==> src/rtl/data_mem_arbiter.sv <==
// Data-memory port arbiter: shares one RAM port between the MEM stage and the UART loader,
// sequencing each access through IDLE/ISSUE/WAIT/DONE to cover the RAM's fixed read latency.
module data_mem_arbiter #(
   parameter int unsigned ISA_WIDTH     = 32,
   parameter int unsigned READ_LATENCY  = 2,
   parameter int unsigned MEM_WRITE_BIT = 1,
   parameter int unsigned MEM_READ_BIT  = 0
) (
   input  logic                 clk,
   input  logic                 rst,
   input  logic [1:0]           cpu_mem_control,
   input  logic                 cpu_no_op,
   input  logic [ISA_WIDTH-1:0] cpu_addr,
   input  logic [ISA_WIDTH-1:0] cpu_wdata,
   output logic [ISA_WIDTH-1:0] cpu_rdata,
   output logic                 mem_stall,
   input  logic                 ldr_valid,
   input  logic [ISA_WIDTH-1:0] ldr_addr,
   input  logic [ISA_WIDTH-1:0] ldr_wdata,
   output logic                 ldr_ready,
   output logic                 ram_en,
   output logic                 ram_we,
   output logic [ISA_WIDTH-1:0] ram_addr,
   output logic [ISA_WIDTH-1:0] ram_wdata,
   input  logic [ISA_WIDTH-1:0] ram_rdata
);

   localparam int unsigned CNT_W = 3;

   typedef enum logic [1:0] {
      S_IDLE  = 2'd0,
      S_ISSUE = 2'd1,
      S_WAIT  = 2'd2,
      S_DONE  = 2'd3
   } state_t;

   typedef enum logic {
      OWN_CPU = 1'b0,
      OWN_LDR = 1'b1
   } owner_t;

   state_t               state_q, state_d;
   owner_t               owner_q, owner_d;
   owner_t               last_owner_q, last_owner_d;
   logic                 is_rd_q, is_rd_d;
   logic [CNT_W-1:0]     lat_cnt_q, lat_cnt_d;
   logic [ISA_WIDTH-1:0] addr_q, addr_d;
   logic [ISA_WIDTH-1:0] wdata_q, wdata_d;
   logic [ISA_WIDTH-1:0] rdata_q, rdata_d;

   logic cpu_req;
   logic cpu_is_rd;

   assign cpu_req   = ~cpu_no_op & (cpu_mem_control != 2'b00);
   // A write request takes precedence over a simultaneous read request.
   assign cpu_is_rd = cpu_mem_control[MEM_READ_BIT] & ~cpu_mem_control[MEM_WRITE_BIT];

   assign cpu_rdata = rdata_q;
   assign ldr_ready = (state_q == S_DONE) & (owner_q == OWN_LDR);
   assign mem_stall = cpu_req & ~((state_q == S_DONE) & (owner_q == OWN_CPU));

   // State and datapath registers.
   always_ff @(posedge clk or posedge rst) begin
      if (rst) begin
         state_q      <= S_IDLE;
         owner_q      <= OWN_CPU;
         last_owner_q <= OWN_LDR;
         is_rd_q      <= 1'b0;
         lat_cnt_q    <= '0;
         addr_q       <= '0;
         wdata_q      <= '0;
         rdata_q      <= '0;
      end else begin
         state_q      <= state_d;
         owner_q      <= owner_d;
         last_owner_q <= last_owner_d;
         is_rd_q      <= is_rd_d;
         lat_cnt_q    <= lat_cnt_d;
         addr_q       <= addr_d;
         wdata_q      <= wdata_d;
         rdata_q      <= rdata_d;
      end
   end

   // Next-state, grant and RAM-port decode.
   always_comb begin
      state_d      = state_q;
      owner_d      = owner_q;
      last_owner_d = last_owner_q;
      is_rd_d      = is_rd_q;
      lat_cnt_d    = lat_cnt_q;
      addr_d       = addr_q;
      wdata_d      = wdata_q;
      rdata_d      = rdata_q;
      ram_en       = 1'b0;
      ram_we       = 1'b0;
      ram_addr     = '0;
      ram_wdata    = '0;

      case (state_q)
         S_IDLE: begin
            // On a tie the requester that was not served last wins.
            if (cpu_req && (!ldr_valid || (last_owner_q == OWN_LDR))) begin
               owner_d = OWN_CPU;
               is_rd_d = cpu_is_rd;
               addr_d  = cpu_addr;
               wdata_d = cpu_wdata;
               state_d = S_ISSUE;
            end else if (ldr_valid) begin
               owner_d = OWN_LDR;
               is_rd_d = 1'b0;
               addr_d  = ldr_addr;
               wdata_d = ldr_wdata;
               state_d = S_ISSUE;
            end
         end
         S_ISSUE: begin
            ram_en    = 1'b1;
            ram_we    = ~is_rd_q;
            ram_addr  = addr_q;
            ram_wdata = wdata_q;
            if (is_rd_q) begin
               lat_cnt_d = CNT_W'(READ_LATENCY - 1);
               state_d   = S_WAIT;
            end else begin
               state_d   = S_DONE;
            end
         end
         S_WAIT: begin
            lat_cnt_d = lat_cnt_q - CNT_W'(1);
            if (lat_cnt_q == '0) begin
               rdata_d = ram_rdata;
               state_d = S_DONE;
            end
         end
         S_DONE: begin
            last_owner_d = owner_q;
            state_d      = S_IDLE;
         end
         default: state_d = S_IDLE;
      endcase
   end

endmodule

==> config.mk <==
export PLATFORM = asap7
export DESIGN_NAME = data_mem_arbiter
export DESIGN_NICKNAME = d
export VERILOG_FILES = /design/src/rtl/data_mem_arbiter.sv
export SDC_FILE = /design/constraint.sdc
export NUM_CORES = 1
export LEC_CHECK = 0
export BUFFER_PORTS_ARGS = -buffer_cell BUFx3_ASAP7_75t_R
export CAP_MARGIN = 20
export CELL_PAD_IN_SITES_DETAIL_PLACEMENT = 0
export CELL_PAD_IN_SITES_GLOBAL_PLACEMENT = 1
export CORE_ASPECT_RATIO = 1.75
export CORE_MARGIN = 1.5
export CORE_UTILIZATION = 40
export CORNER = TC
export CTS_CLUSTER_DIAMETER = 25
export DETAILED_ROUTE_END_ITERATION = 8
export HOLD_SLACK_MARGIN = 6.0
export PLACE_DENSITY_LB_ADDON = 0.08
export SLEW_MARGIN = 15
export SYNTH_ARGS = -nofsm -noshare
export SYNTH_HDL_FRONTEND = slang
export SYNTH_SLANG_ARGS = --single-unit
export TNS_END_PERCENT = 1
==> constraint.sdc <==
# times in ps, capacitances in fF
create_clock -name clk -period 560 [get_ports clk]
set_clock_uncertainty 20 [all_clocks]
set_input_delay 56 -clock clk [delete_from_list [all_inputs] [get_ports clk]]
set_output_delay 56 -clock clk [all_outputs]
set_load 5 [all_outputs]
==> asap7_excerpts/config.mk <==
# Some lines of asap7/config.mk
# The design's config.mk overrides what is set with ?=.
export DONT_USE_CELLS          = *x1p*_ASAP7* *xp*_ASAP7*
export DONT_USE_CELLS          += SDF* ICG*
export MIN_ROUTING_LAYER       ?= M2
export MIN_CLK_ROUTING_LAYER   ?= M4
export MAX_ROUTING_LAYER       ?= M7
==> asap7_excerpts/tech.lef <==
# Some lines of asap7/lef/asap7_tech_1x_201209.lef
LAYER M1
  TYPE ROUTING ;
  DIRECTION VERTICAL ;
  PITCH 0.036 ;
  WIDTH 0.018 ;
END M1
LAYER M2
  TYPE ROUTING ;
  DIRECTION HORIZONTAL ;
  WIDTH 0.018 ;
  PITCH 0.045 0.036 ;
END M2
LAYER M3
  TYPE ROUTING ;
  DIRECTION VERTICAL ;
  PITCH 0.036 ;
  WIDTH 0.018 ;
END M3
LAYER M4
  TYPE ROUTING ;
  DIRECTION HORIZONTAL ;
  PITCH 0.048 ;
  WIDTH 0.024 ;
END M4
LAYER M5
  TYPE ROUTING ;
  DIRECTION VERTICAL ;
  PITCH 0.048 ;
  WIDTH 0.024 ;
END M5
LAYER M6
  TYPE ROUTING ;
  DIRECTION HORIZONTAL ;
  PITCH 0.064 ;
  WIDTH 0.032 ;
END M6
LAYER M7
  TYPE ROUTING ;
  DIRECTION VERTICAL ;
  PITCH 0.064 ;
  WIDTH 0.032 ;
  TYPE ROUTING ;
  DIRECTION VERTICAL ;
END M7
# Some lines of asap7/lef/asap7sc7p5t_28_R_1x_220121a.lef
SITE asap7sc7p5t
  CLASS CORE ;
  SIZE 0.054 BY 0.270 ;
END asap7sc7p5t
==> asap7_excerpts/setRC.tcl <==
# Some lines of asap7/setRC.tcl
# Resistance in kohm and capacitance in fF, per um of wire. Final timing uses extracted values instead.
set_layer_rc -layer M2 -resistance 4.62311E-02 -capacitance 1.84542E-01
set_layer_rc -layer M3 -resistance 3.63251E-02 -capacitance 1.53955E-01
set_layer_rc -layer M4 -resistance 2.03083E-02 -capacitance 1.89434E-01
set_layer_rc -layer M5 -resistance 1.93005E-02 -capacitance 1.71593E-01
set_layer_rc -layer M6 -resistance 1.18619E-02 -capacitance 1.76146E-01
set_layer_rc -layer M7 -resistance 1.25311E-02 -capacitance 1.47030E-01
set_wire_rc -signal -resistance 3.23151E-02 -capacitance 1.73323E-01
set_wire_rc -clock -resistance 5.13971E-02 -capacitance 1.44549E-01
==> asap7_excerpts/cells.lib <==
/* Excerpt of the cell library that the flow read, with its values unchanged. It holds, for a
   selection of cell families, the type with the most total area after synthesis of the first run.
   Some cells of the worst setup path after synthesis of the first run are included. Some of that
   path's arcs have their delay table, with only the index points near the path's slews and loads.
   Units and nominal conditions, the same in each file, are given once. Other cells, attributes and
   tables are omitted. */
/* asap7/lib/NLDM/asap7sc7p5t_AO_RVT_TT_nldm_211120.lib.gz */
library (asap7sc7p5t_AO_RVT_TT_nldm_211120) {
  delay_model : table_lookup;
  capacitive_load_unit (1,ff);
  leakage_power_unit : "1pW";
  time_unit : "1ps";
  voltage_unit : "1V";
  nom_temperature : 25;
  nom_voltage : 0.7;
  operating_conditions (PVT_0P7V_25C) {
    process : 1;
    temperature : 25;
    voltage : 0.7;
  }
  cell (AOI22x1_ASAP7_75t_R) {
    area : 0.1458;
    leakage_power () {
      value : 176.342;
    }
    pin (Y) {
      direction : output;
      function : "(!A1 * !B1) + (!A1 * !B2) + (!A2 * !B1) + (!A2 * !B2)";
    }
    pin (A1) {
      direction : input;
      capacitance : 1.07125;
    }
    pin (A2) {
      direction : input;
      capacitance : 1.20547;
    }
    pin (B1) {
      direction : input;
      capacitance : 0.977455;
    }
    pin (B2) {
      direction : input;
      capacitance : 1.12135;
    }
  }
}
/* asap7/lib/NLDM/asap7sc7p5t_INVBUF_RVT_TT_nldm_220122.lib.gz */
library (asap7sc7p5t_INVBUF_RVT_TT_nldm_211120) {
  lu_table_template (delay_template_7x7_x1) {
    variable_1 : input_net_transition;
    variable_2 : total_output_net_capacitance;
  }
  cell (BUFx2_ASAP7_75t_R) {
    area : 0.0729;
    pin (Y) {
      direction : output;
      function : "A";
      timing () {
        related_pin : "A";
        timing_sense : positive_unate;
        timing_type : combinational;
        cell_rise (delay_template_7x7_x1) {
          index_1 ("20, 40");
          index_2 ("5.76, 11.52");
          values ( \
            "31.5351, 43.0399", \
            "37.1229, 48.6769" \
          );
        }
      }
    }
    pin (A) {
      direction : input;
      capacitance : 0.534279;
    }
  }
  cell (INVx1_ASAP7_75t_R) {
    area : 0.04374;
    pin (Y) {
      direction : output;
      function : "!A";
      timing () {
        related_pin : "A";
        timing_sense : negative_unate;
        timing_type : combinational;
        cell_fall (delay_template_7x7_x1) {
          index_1 ("20, 40, 80, 160");
          index_2 ("1.44, 2.88");
          values ( \
            "13.3743, 18.4017", \
            "17.8226, 24.5832", \
            "23.7179, 33.1966", \
            "31.2389, 44.3655" \
          );
        }
      }
    }
    pin (A) {
      direction : input;
      capacitance : 0.619928;
    }
  }
}
/* asap7/lib/NLDM/asap7sc7p5t_SEQ_RVT_TT_nldm_220123.lib */
library (asap7sc7p5t_SEQ_RVT_TT_nldm_220123) {
  lu_table_template (delay_template_7x7) {
    variable_1 : input_net_transition;
    variable_2 : total_output_net_capacitance;
  }
  cell (DFFASRHQNx1_ASAP7_75t_R) {
    area : 0.37908;
    leakage_power () {
      value : 288.555;
    }
    pin (QN) {
      direction : output;
      function : "IQN";
      timing () {
        related_pin : "CLK";
        timing_sense : non_unate;
        timing_type : rising_edge;
        cell_rise (delay_template_7x7) {
          index_1 ("5, 10, 20");
          index_2 ("2.88, 5.76");
          values ( \
            "65.0016, 79.1087", \
            "66.7304, 80.8384", \
            "70.0939, 84.197" \
          );
        }
      }
    }
    pin (CLK) {
      direction : input;
      capacitance : 0.462899;
    }
    pin (D) {
      direction : input;
      capacitance : 0.561679;
    }
    pin (RESETN) {
      direction : input;
      capacitance : 0.73979;
    }
    pin (SETN) {
      direction : input;
      capacitance : 1.07945;
    }
    ff (IQN,IQNN) {
      clear : "!SETN";
      clocked_on : "CLK";
      next_state : "!D";
      preset : "!RESETN";
    }
  }
}
/* asap7/lib/NLDM/asap7sc7p5t_SIMPLE_RVT_TT_nldm_211120.lib.gz */
library (asap7sc7p5t_SIMPLE_RVT_TT_nldm_211120) {
  lu_table_template (delay_template_7x7_x1) {
    variable_1 : input_net_transition;
    variable_2 : total_output_net_capacitance;
  }
  cell (NAND2x1_ASAP7_75t_R) {
    area : 0.08748;
    leakage_power () {
      value : 91.2355;
    }
    pin (Y) {
      direction : output;
      function : "(!A) + (!B)";
      timing () {
        related_pin : "B";
        timing_sense : negative_unate;
        timing_type : combinational;
        cell_rise (delay_template_7x7_x1) {
          index_1 ("10, 20, 40, 80");
          index_2 ("0.72, 1.44");
          values ( \
            "10.162, 13.1686", \
            "13.3084, 16.7799", \
            "17.7759, 22.5123", \
            "24.1527, 30.6965" \
          );
        }
      }
    }
    pin (A) {
      direction : input;
      capacitance : 0.990183;
    }
    pin (B) {
      direction : input;
      capacitance : 0.990331;
    }
  }
  cell (NOR2x1_ASAP7_75t_R) {
    area : 0.08748;
    pin (Y) {
      direction : output;
      function : "(!A * !B)";
      timing () {
        related_pin : "B";
        timing_sense : negative_unate;
        timing_type : combinational;
        cell_fall (delay_template_7x7_x1) {
          index_1 ("40, 80");
          index_2 ("1.44, 2.88, 5.76, 11.52");
          values ( \
            "19.5744, 26.2043, 36.3938, 55.0684", \
            "25.9605, 35.1044, 48.7026, 69.7167" \
          );
        }
      }
    }
    pin (A) {
      direction : input;
      capacitance : 1.00136;
    }
    pin (B) {
      direction : input;
      capacitance : 1.01718;
    }
  }
}
Word-level counts from Yosys, hierarchy flattened
Index checks and enable logic that the tools add are counted.

storage, ports and cells
  ROM bits = 0
  word-level logic and storage cells = 56
  input bits = 166
  flip-flop bits (word level) = 104
  memories = 0
  bits in latches = 0
  RAM bits = 0

cells by class
  multipliers = 0
  reductions and logical operators = 12
  add/subtract/negate cells = 1
  mux-type cells = 19
  div/mod/pow operators = 0
  order comparisons = 0
  shift-type cells = 0
  eq/ne operators = 6
  bitwise operators = 10

operator list
  kind                                                                    count
  32-bit 2-to-1 mux                                                       6
  2-bit case mux with 4 select lines                                      1
  2-bit AND reduction                                                     4
  1-bit 2-to-1 mux                                                        7
  2-bit 2-to-1 mux                                                        3
  3-bit case mux with 2 select lines                                      1
  2-bit nonzero test                                                      3
  1-bit bitwise AND                                                       5
  1-bit NOT                                                               5
  2-bit equality test (second input constant)                             2
  2-bit inequality test (second input constant)                           2
  3-bit zero test                                                         1
  3-bit 2-to-1 mux                                                        1
  3-bit inequality test (second input constant)                           1
  3-bit by 1-bit subtractor with 3-bit output (second input constant)     1
  2-bit by 1-bit equality test with 1-bit output (second input constant)  1
  2-bit zero test                                                         1
  1-bit logical AND                                                       1
  1-bit zero test                                                         1
  1-bit logical OR                                                        1

Longest topological paths before layout
Gate-level depths: netlist of the first run.

  depth in word-level cells = 5
  mapped depth = 7
  depth with buffers taken out = 4

Worst setup path before layout of the first run
Ideal clock, no wire load.

  kind = reg2out
  from = register state_q[0]
  to = output port ram_addr[0]
  data arrival time = 218.1 ps
  setup slack = 265.9 ps
  cell stages (with the launch flop) = 6
  cell sequence = DFFASRHQNx1 INVx1 NAND2x1 BUFx2 BUFx2 NOR2x1

on the way
  longest elaborated chain between the ends = 2

RTL lines
  what                                            RTL line  RTL
  start, declared                                 42        state_t state_q, state_d;
  start signal, assigned                          74        state_q <= state_d;
  2-bit by 1-bit equality test with 1-bit output  100       case (state_q)
  32-bit 2-to-1 mux                               100
  end, declared                                   23        output logic [ISA_WIDTH-1:0] ram_addr,

No other way between the ends.

Worst setup path after layout of the first run
  from = register state_q[0]
  to = output port ram_addr[22]

Same word-level chain as after synthesis.

Cells and area after synthesis of the first run, for the excerpt's cell types
instances and area
  library cell                   count  total area (µm²)
  DFFASRHQNx1                    104    39.424
  AOI22x1                        64     9.331
  NAND2x1                        71     6.211
  NOR2x1                         67     5.861
  INVx1                          40     1.750
  BUFx2                          17     1.239
  types not in the excerpt (23)  183    22.847
  total                          546    86.664

Slew, load and delay along the worst setup path after synthesis of the first run
Ideal clock, no wire load.

launch
  kind = reg2out
  launch clock arrival = 0.0 ps

arcs
  library cell  pins     edges       input transition (ps)  fanout  output load (fF)  cell delay (ps)
  DFFASRHQNx1   CLK->QN  rise->rise  0.0                    4       3.40              65.8
  INVx1         A->Y     rise->fall  43.7                   2       1.53              18.8
  NAND2x1       B->Y     fall->rise  20.7                   2       1.07              15.2
  BUFx2         A->Y     rise->rise  25.1                   10      7.76              36.9
  BUFx2         A->Y     rise->rise  37.7                   10      10.17             45.3
  NOR2x1        B->Y     rise->fall  48.2                   1       5.00              36.0

end of the path
  data arrival time = 218.1 ps
  required time = 484.0 ps
  setup slack = 265.9 ps

==> reports/metrics.yaml, run 1 <==
status: "completed"
tightest_slew_ps: 250.2
crit_slowest_cell: "DFFASRHQNx1"
drcViolationCount: 0
setup_viol: 0
ctsResizeCount: 0
final_cell_mix: "BUFx2 (325), BUFx3 (268), DFFASRHQNx1 (104), TIEHIx1 (104), NAND2x1 (71)"
power_leakage_nw: 105.5
route.vias.total: 8024
cts-root-buf: "BUFx4"
antenna_left: 0
detailed_place_hpwl_um: 1821
endpoint_kind: "output port"
grt_usage: 0.09249
peakVddDrop_mv: 6.053
cp_cell_sequence: "INVx1 -> NAND2x1 -> BUFx6f -> NOR2x1 -> BUFx3"
drive_above_1_share: 0.5619
crit_family: "flip-flops"
critPathKind: "reg2out"
clock.fmax_ghz: 2.170
gp_congestion: 0.5554
power-per-cell-area_mw_per_mm2: 11120
start_util: 0.4084
synth_area_um2: 86.66
clkPwrFrac: 0.091
drtIter0Drc: 120
synth_compound_area_frac: 0.2519
fillerInstances: 1068
die_x_um: 14.13
switching_power_mw: 0.6746
period_needed_ps: 460.8
drv_slew: 0
worstPathRequired_ps: 484
cts_setup_buffers: 0
cpPeakStageDelay_ps: 112
dieHeight_um: 22.47
r2r-start: "state_q[1]"
synth_simple_gate_area_frac: 0.2086
yosys.area_share.xor_xnor: 0.001851
portBuffers: 265
reg2reg_slack_ps: 137
rr_endpoint: "addr_q[10]"
syn_avg_cell_area_um2: 0.1587
ys_ff_latch: 104
netSwitchingFraction: 0.4331
maxSlewHeadroom: 0.2182
post-route-period-util: 0.8228
cts_tree: "done"
hold_violations: 0
grt_pass1_wl_um: 3776
grt_max_degree: 72
area_growth_pct: 61.57
mostFrequentLayoutCell: "BUFx2"
wirelength_um: 2545
rows: 71
cp_num_buf_inv: 3
io_pins: 266
fin_nets: 1380
htree_levels: 3
num_antenna_cells: 0
die_area_um2: 317.4
gr-total-overflow: 0
drtPass1Iterations: 3
p_comb_frac: 0.587
yosysUniqueCellTypes: 29
numCtsBuffers: 9
ys_seq_area_frac: 0.4549
worst_ep_arrival_time_ps: 385
critPathLaunchType: "flip-flop"
reg2reg_depth: 6
max_cap_violations: 0
clk_latency_ps: 66
grt_pass1_vias: 7301
tns_ps: 0
clk_pin_slew_ps: 29
timing.hold.ws_ps: 10.36
via_per_inst: 5.896
rsz0062_at_grt: "no"
core-area_um2: 212.2
holdBufCountCts: 208
crit_fanout: 50
synthCells: 546
post_drt_wl_per_cell_um: 1.870
ys.warnings.count: 1
intPower_mw: 0.8830
synth_comb_area_leader: "compound AO/OA/AOI/OAI gates"
synthAdderAreaFrac: 0
clockBufferDepth: 2
hold_class: "in2async"
cts_sinks: 104
p_seq_frac: 0.322
-- worst max path at each step --
stage	start	to	cells after the start
global placement	state_q[0]	cpu_rdata[20]	4
floorplan	rst	last_owner_q	1
finish	state_q[0]	ram_addr[22]	5
CTS	state_q[0]	ram_addr[22]	5
global route	state_q[0]	ram_addr[22]	5
detailed placement	state_q[0]	cpu_rdata[20]	4
-- sequential cells by signal, summed over array words and instances, names as in the netlist --
signal and flops:
addr_q 32, cpu_rdata 32, wdata_q 32, lat_cnt_q 3
state_q 2, is_rd_q 1, last_owner_q 1, owner_q 1
-- synth_stat cells (all sizes together) --
cell type	n	area, um2
DFFASRHQN	104	39.42
NAND2	101	10.59
NOR2	68	6.007
AOI21	66	7.698
AOI22	64	9.331
BUF	44	5.380
INV	40	1.750
OA21	33	3.368
OAI21	6	0.6998
OR3	5	0.4374
AND3	3	0.2624
NOR3	2	0.4520
AND2	1	0.08748
AO211	1	0.2333
AO21	1	0.08748
AO32	1	0.1166
AOI211	1	0.1750
NAND3	1	0.1604
OA211	1	0.1166
OR2	1	0.08748
TIEHI	1	0.04374
XOR2	1	0.1604
-- cells by family after synthesis --
logic type | after synthesis
AND/OR/NAND/NOR | 182
AO/OA/AOI/OAI | 174
flip-flops | 104
buffers and inverters | 84
XOR/XNOR | 1
other | 1
-- cell type report --
type	instances	area, um2	share of cell area
well taps	142	4.141	0.02957
tie cells	104	4.549	0.03249
multi-input cells	357	40.07	0.2861
repair buffers	598	47.94	0.3424
clock buffers	16	2.129	0.01520
flip-flops and latches	104	39.42	0.2815
inverters	40	1.779	0.01270
-- tightest hold or removal path, cell delays in order --
cell   delay (ps)
BUFx2          15
BUFx3          17
INVx3          49
-- through the flow --
stage,area [um2],setup WS (ps),util,total power [mW],instances
detailed placement,114.3,183.2,0.5385,1.297,1021
floorplan,91.17,87.53,-,1.100,649
global placement,114.3,186.7,0.5385,1.287,1021
CTS,131.6,116.9,0.6200,1.522,1245
global route,140.0,88.81,0.6598,1.613,1361
finish,140.0,99.21,0.6598,1.558,1361
-- power groups by stage --
stage	clock network, mW	registers (mW)	logic (mW)
after floorplan	0	0.489	0.611
after global placement	0	0.505	0.782
after detailed placement	0	0.508	0.789
after CTS	0.144	0.500	0.877
after global routing	0.151	0.508	0.953
final	0.142	0.501	0.915
-- per-layer routing --
layer / global-route usage / up-vias / wire (um)
M1: - / 3041 / -
M3: 0.1782 / 503 / 1246
M6: 0 / 0 / 0
M7: 0 / - / 0
M2: 0.1849 / 4366 / 861
M5: 0.04955 / 0 / 148
M4: 0.04406 / 114 / 288
(Power assumes the default switching activity.)
==> inputs of run 2 (changes only) <==
CORE_UTILIZATION = 36   (was 40)
clock period = 370 ps   (was 560 ps; I/O delays follow)
==> reports/metrics.yaml, run 2 (synthesis results as in run 1) <==
io_pins: 266
power-per-cell-area_mw_per_mm2: 16290
grt_usage: 0.09186
maxSlewHeadroom: 0.5146
drv_slew: 0
worst_slack_ps: -0.6845
area_growth_pct: 75.59
cts_tree: "done"
worst_ep_arrival_time_ps: 314
worstPathRequired_ps: 313
drtIter0Drc: 132
hold_class: "in2reg"
core-area_um2: 236.2
reg2reg_depth: 8
mostFrequentLayoutCell: "BUFx2"
start_util: 0.3669
cts_sinks: 104
wl_m4_um: 288
die_area_um2: 346.5
rows: 75
wl_m2_um: 929
tightest_slew_ps: 155.3
critPathKind: "reg2out"
rr_endpoint: "cpu_rdata[22]"
tns_ps: -0.6845
htree_levels: 3
post-route-period-util: 1.002
wirelength_um: 2789
timing.hold.ws_ps: -16.45
period_needed_ps: 370.7
clk_pin_slew_ps: 28
grt_max_degree: 65
clock.fmax_ghz: 2.698
critPathLaunchType: "flip-flop"
gp_congestion: 0.5685
hold_depth: 4
clockBufferDepth: 2
hold_violations: 11
final_cell_mix: "BUFx2 (473), BUFx3 (273), DFFASRHQNx1 (104), TIEHIx1 (104), NAND2x1 (71)"
hold_end: "wdata_q[6]"
numCtsBuffers: 9
status: "finished, violations left"
peakVddDrop_mv: 3.786
drcViolationCount: 0
power_mw: 2.478
antenna_left: 0
min_from: "cpu_wdata[6]"
route.vias.total: 8561
r2r-start: "state_q[0]"
post_drt_wl_per_cell_um: 1.828
dieHeight_um: 23.52
gr-total-overflow: 0
crit_fanout: 29
cts-root-buf: "BUFx4"
num_antenna_cells: 0
reg2reg_slack_ps: 20
fin_nets: 1537
rsz0062_at_grt: "yes"
clk_latency_ps: 69
max_cap_violations: 0
setup_viol: 1
violations: "hold timing, setup timing"
endpoint_kind: "output port"
via_per_inst: 5.610
portBuffers: 265
grt_pass1_vias: 7607
detailed_place_hpwl_um: 1923
drtPass1Iterations: 4
grt_pass1_wl_um: 4061
routed-wl-m3_um: 1413
power_leakage_nw: 118.5
die_x_um: 14.73
drive_above_1_share: 0.6126
[run 2: area by class of cell]
cell class              count  area (um2)
well taps                 150       4.374
fillers                  1261       84.02
flip-flops and latches    104       39.42
multi-input cells         357       40.12
tie cells                 104       4.549
clock inverters             1     0.07290
repair buffers            755       60.03
inverters                  40       1.779
clock buffers              15       1.823
[run 2: routing by layer]
layer,share of wire,vias to the layer above,global-route usage
M1,-,3355,-
M2,0.33,4623,0.1846
M3,0.51,471,0.1763
M4,0.10,112,0.04463
M5,0.057,0,0.04927
M6,0,0,0
M7,0,-,0
[run 2: critical path: stages, from the launching register on]
cell         delay [ps]
DFFASRHQNx1          74
BUFx6f               29
NAND2x1              22
BUFx6f               33
NOR2x1               27
BUFx3                30
[run 2: power by group]
group	leakage (nW)	internal (mW)	switching, mW
Clock	2.38	0.0909	0.109
Sequential	19.4	0.595	0.151
Combinational	96.7	0.727	0.805
Total	119	1.41	1.06
[run 2: repair_timing]
action                                 in CTS  in global routing
setup buffers                               1                  1
hold buffers                              215                256
cloned                                      0                  0
endpoints found under the hold margin     135                 89
resized for setup                           0                  5
setup endpoints to repair                  60                 57
[run 2: worst max-delay path by stage]
stage / startpoint / end
detailed placement: state_q[0] / cpu_rdata[24]
global route: state_q[1] / ram_addr[13]
global placement: state_q[0] / cpu_rdata[25]
CTS: state_q[1] / ram_addr[9]
finish: state_q[1] / ram_addr[13]
floorplan: state_q[0] / ram_addr[0]
[run 2: through the flow]
stage	utilization	cells	area (um2)	hold slack, ps	setup WS [ps]
6_report	0.6443	1526	152.2	-16.45	-0.6845
5_1_grt	0.6443	1526	152.2	-21.69	-8.823
4_1_cts	0.5640	1269	133.2	-38.40	2.273
3_5_place_dp	0.4893	1037	115.6	38.85	37.66
3_3_place_gp	0.4893	1037	115.6	38.59	47.02
2_1_floorplan	-	649	91.18	24.25	94.91
==> inputs of run 3 (changes only) <==
CORE_UTILIZATION = 40   (was 36)
clock period = 390 ps   (was 370 ps; I/O delays follow)
==> reports/metrics.yaml, run 3 (synthesis results as in run 1) <==
hold_violations: 10
start_util: 0.4084
violations: "hold timing"
final_cell_mix: "BUFx2 (469), BUFx3 (276), DFFASRHQNx1 (104), TIEHIx1 (104), NAND2x1 (71)"
critPathLaunchType: "flip-flop"
mostFrequentLayoutCell: "BUFx2"
clk_latency_ps: 67
status: "finished, violations left"
drive_above_1_share: 0.6122
route.vias.total: 8659
power-per-cell-area_mw_per_mm2: 15390
hold_class: "in2reg"
drv_slew: 0
max_cap_violations: 0
switching_power_mw: 1.011
die_area_um2: 317.4
die_x_um: 14.13
clk_pin_slew_ps: 31
antenna_left: 0
via_per_inst: 5.700
p_comb_frac: 0.620
wl_m2_um: 849
critPathKind: "reg2out"
hold_end: "wdata_q[27]"
wirelength_um: 2744
period_needed_ps: 360.5
drcViolationCount: 0
cts_tree: "done"
clockBufferDepth: 2
intPower_mw: 1.327
clock.fmax_ghz: 2.774
netSwitchingFraction: 0.4324
area_growth_pct: 75.29
maxSlewHeadroom: 0.5083
portBuffers: 265
worstPathRequired_ps: 331
setup_viol: 0
reg2reg_slack_ps: 43
tightest_slew_ps: 157.3
gr-total-overflow: 0
clkPwrFrac: 0.077
reg2reg_depth: 8
crit_fanout: 44
cts-root-buf: "BUFx4"
min_from: "cpu_wdata[27]"
ctsResizeCount: 0
gp_congestion: 0.5443
io_pins: 266
post_drt_wl_per_cell_um: 1.806
grt_pass1_wl_um: 3890
top_layer: "M5"
fin_nets: 1538
grt_usage: 0.09514
r2r-start: "state_q[1]"
grt_pass1_vias: 7521
htree_levels: 3
detailed_place_hpwl_um: 1917
tns_ps: 0
p_seq_frac: 0.303
routed-wl-m3_um: 1430
timing.hold.ws_ps: -11.03
numCtsBuffers: 9
rsz0062_at_grt: "no"
num_antenna_cells: 0
post-route-period-util: 0.9244
rr_endpoint: "wdata_q[16]"
dieHeight_um: 22.47
grt_max_degree: 59
core-area_um2: 212.2
drtPass1Iterations: 4
peakVddDrop_mv: 8.953
drtIter0Drc: 97
endpoint_kind: "output port"
worst_ep_arrival_time_ps: 302
power_leakage_nw: 118.6
cts_sinks: 104
hold_depth: 4
rows: 71
power_mw: 2.338
wl_m4_um: 320
## run 3: cell count changes in the layout (fill, tap and decap cells not counted), sizes merged
| cell | before | now |
|---|---|---|
| BUF | 770 | 768 |
| INV | 41 | 44 |
## run 3: critical path, cell delays in order, from the launching register on
cell         delay [ps]
DFFASRHQNx1          65
INVx1                16
NAND2x1              18
BUFx6f               39
NOR2x1               29
BUFx3                31
## run 3: worst max path at each step
stage,startpoint,end,depth (start not counted)
4_1_cts,state_q[0],ram_addr[3],5
6_report,state_q[0],ram_addr[3],5
3_5_place_dp,state_q[0],ram_addr[3],5
5_1_grt,state_q[0],ram_addr[3],5
3_3_place_gp,state_q[0],cpu_rdata[1],6
2_1_floorplan,state_q[0],ram_addr[0],5
## run 3: timing repair
| item | in CTS | in global routing |
|---|---|---|
| hold buffers | 214 | 255 |
| setup endpoints to repair | 20 | 0 |
| setup buffers | 2 | 0 |
| hold endpoints to repair | 144 | 113 |
## run 3: power groups by stage
stage / registers [mW] / clock network, mW / logic, mW
floorplan: 0.701 / 0 / 0.878
global placement: 0.723 / 0 / 1.14
detailed placement: 0.725 / 0 / 1.15
CTS: 0.707 / 0.181 / 1.32
global route: 0.718 / 0.191 / 1.52
finish: 0.708 / 0.181 / 1.45
## run 3: area by class of cell
cell class | instances | area (um2)
Clock buffer | 12 | 1.473
Sequential cell | 104 | 39.42
Inverter | 40 | 1.779
Tap cell | 142 | 4.141
Clock inverter | 4 | 0.3062
Fill cell | 1045 | 60.30
Multi-Input combinational cell | 357 | 40.07
Tie cell | 104 | 4.549
Timing Repair Buffer | 756 | 60.17
## run 3: routing by layer
| metal | GRT usage | up-vias |
|---|---|---|
| M2 | 0.1831 | 4642 |
| M1 | - | 3357 |
| M3 | 0.1910 | 540 |
| M5 | 0.05030 | 0 |
| M6 | 0 | 0 |
| M4 | 0.04318 | 120 |
| M7 | 0 | - |
## run 3: stage by stage
stage	util	area (um2)	instances	setup WS (ps)
finish	0.7158	151.9	1519	29.47
CTS	0.6282	133.3	1264	35.29
global route	0.7158	151.9	1519	13.83
global placement	0.5455	115.8	1032	78.90
detailed placement	0.5455	115.8	1032	70.71
floorplan	-	91.18	649	112.9
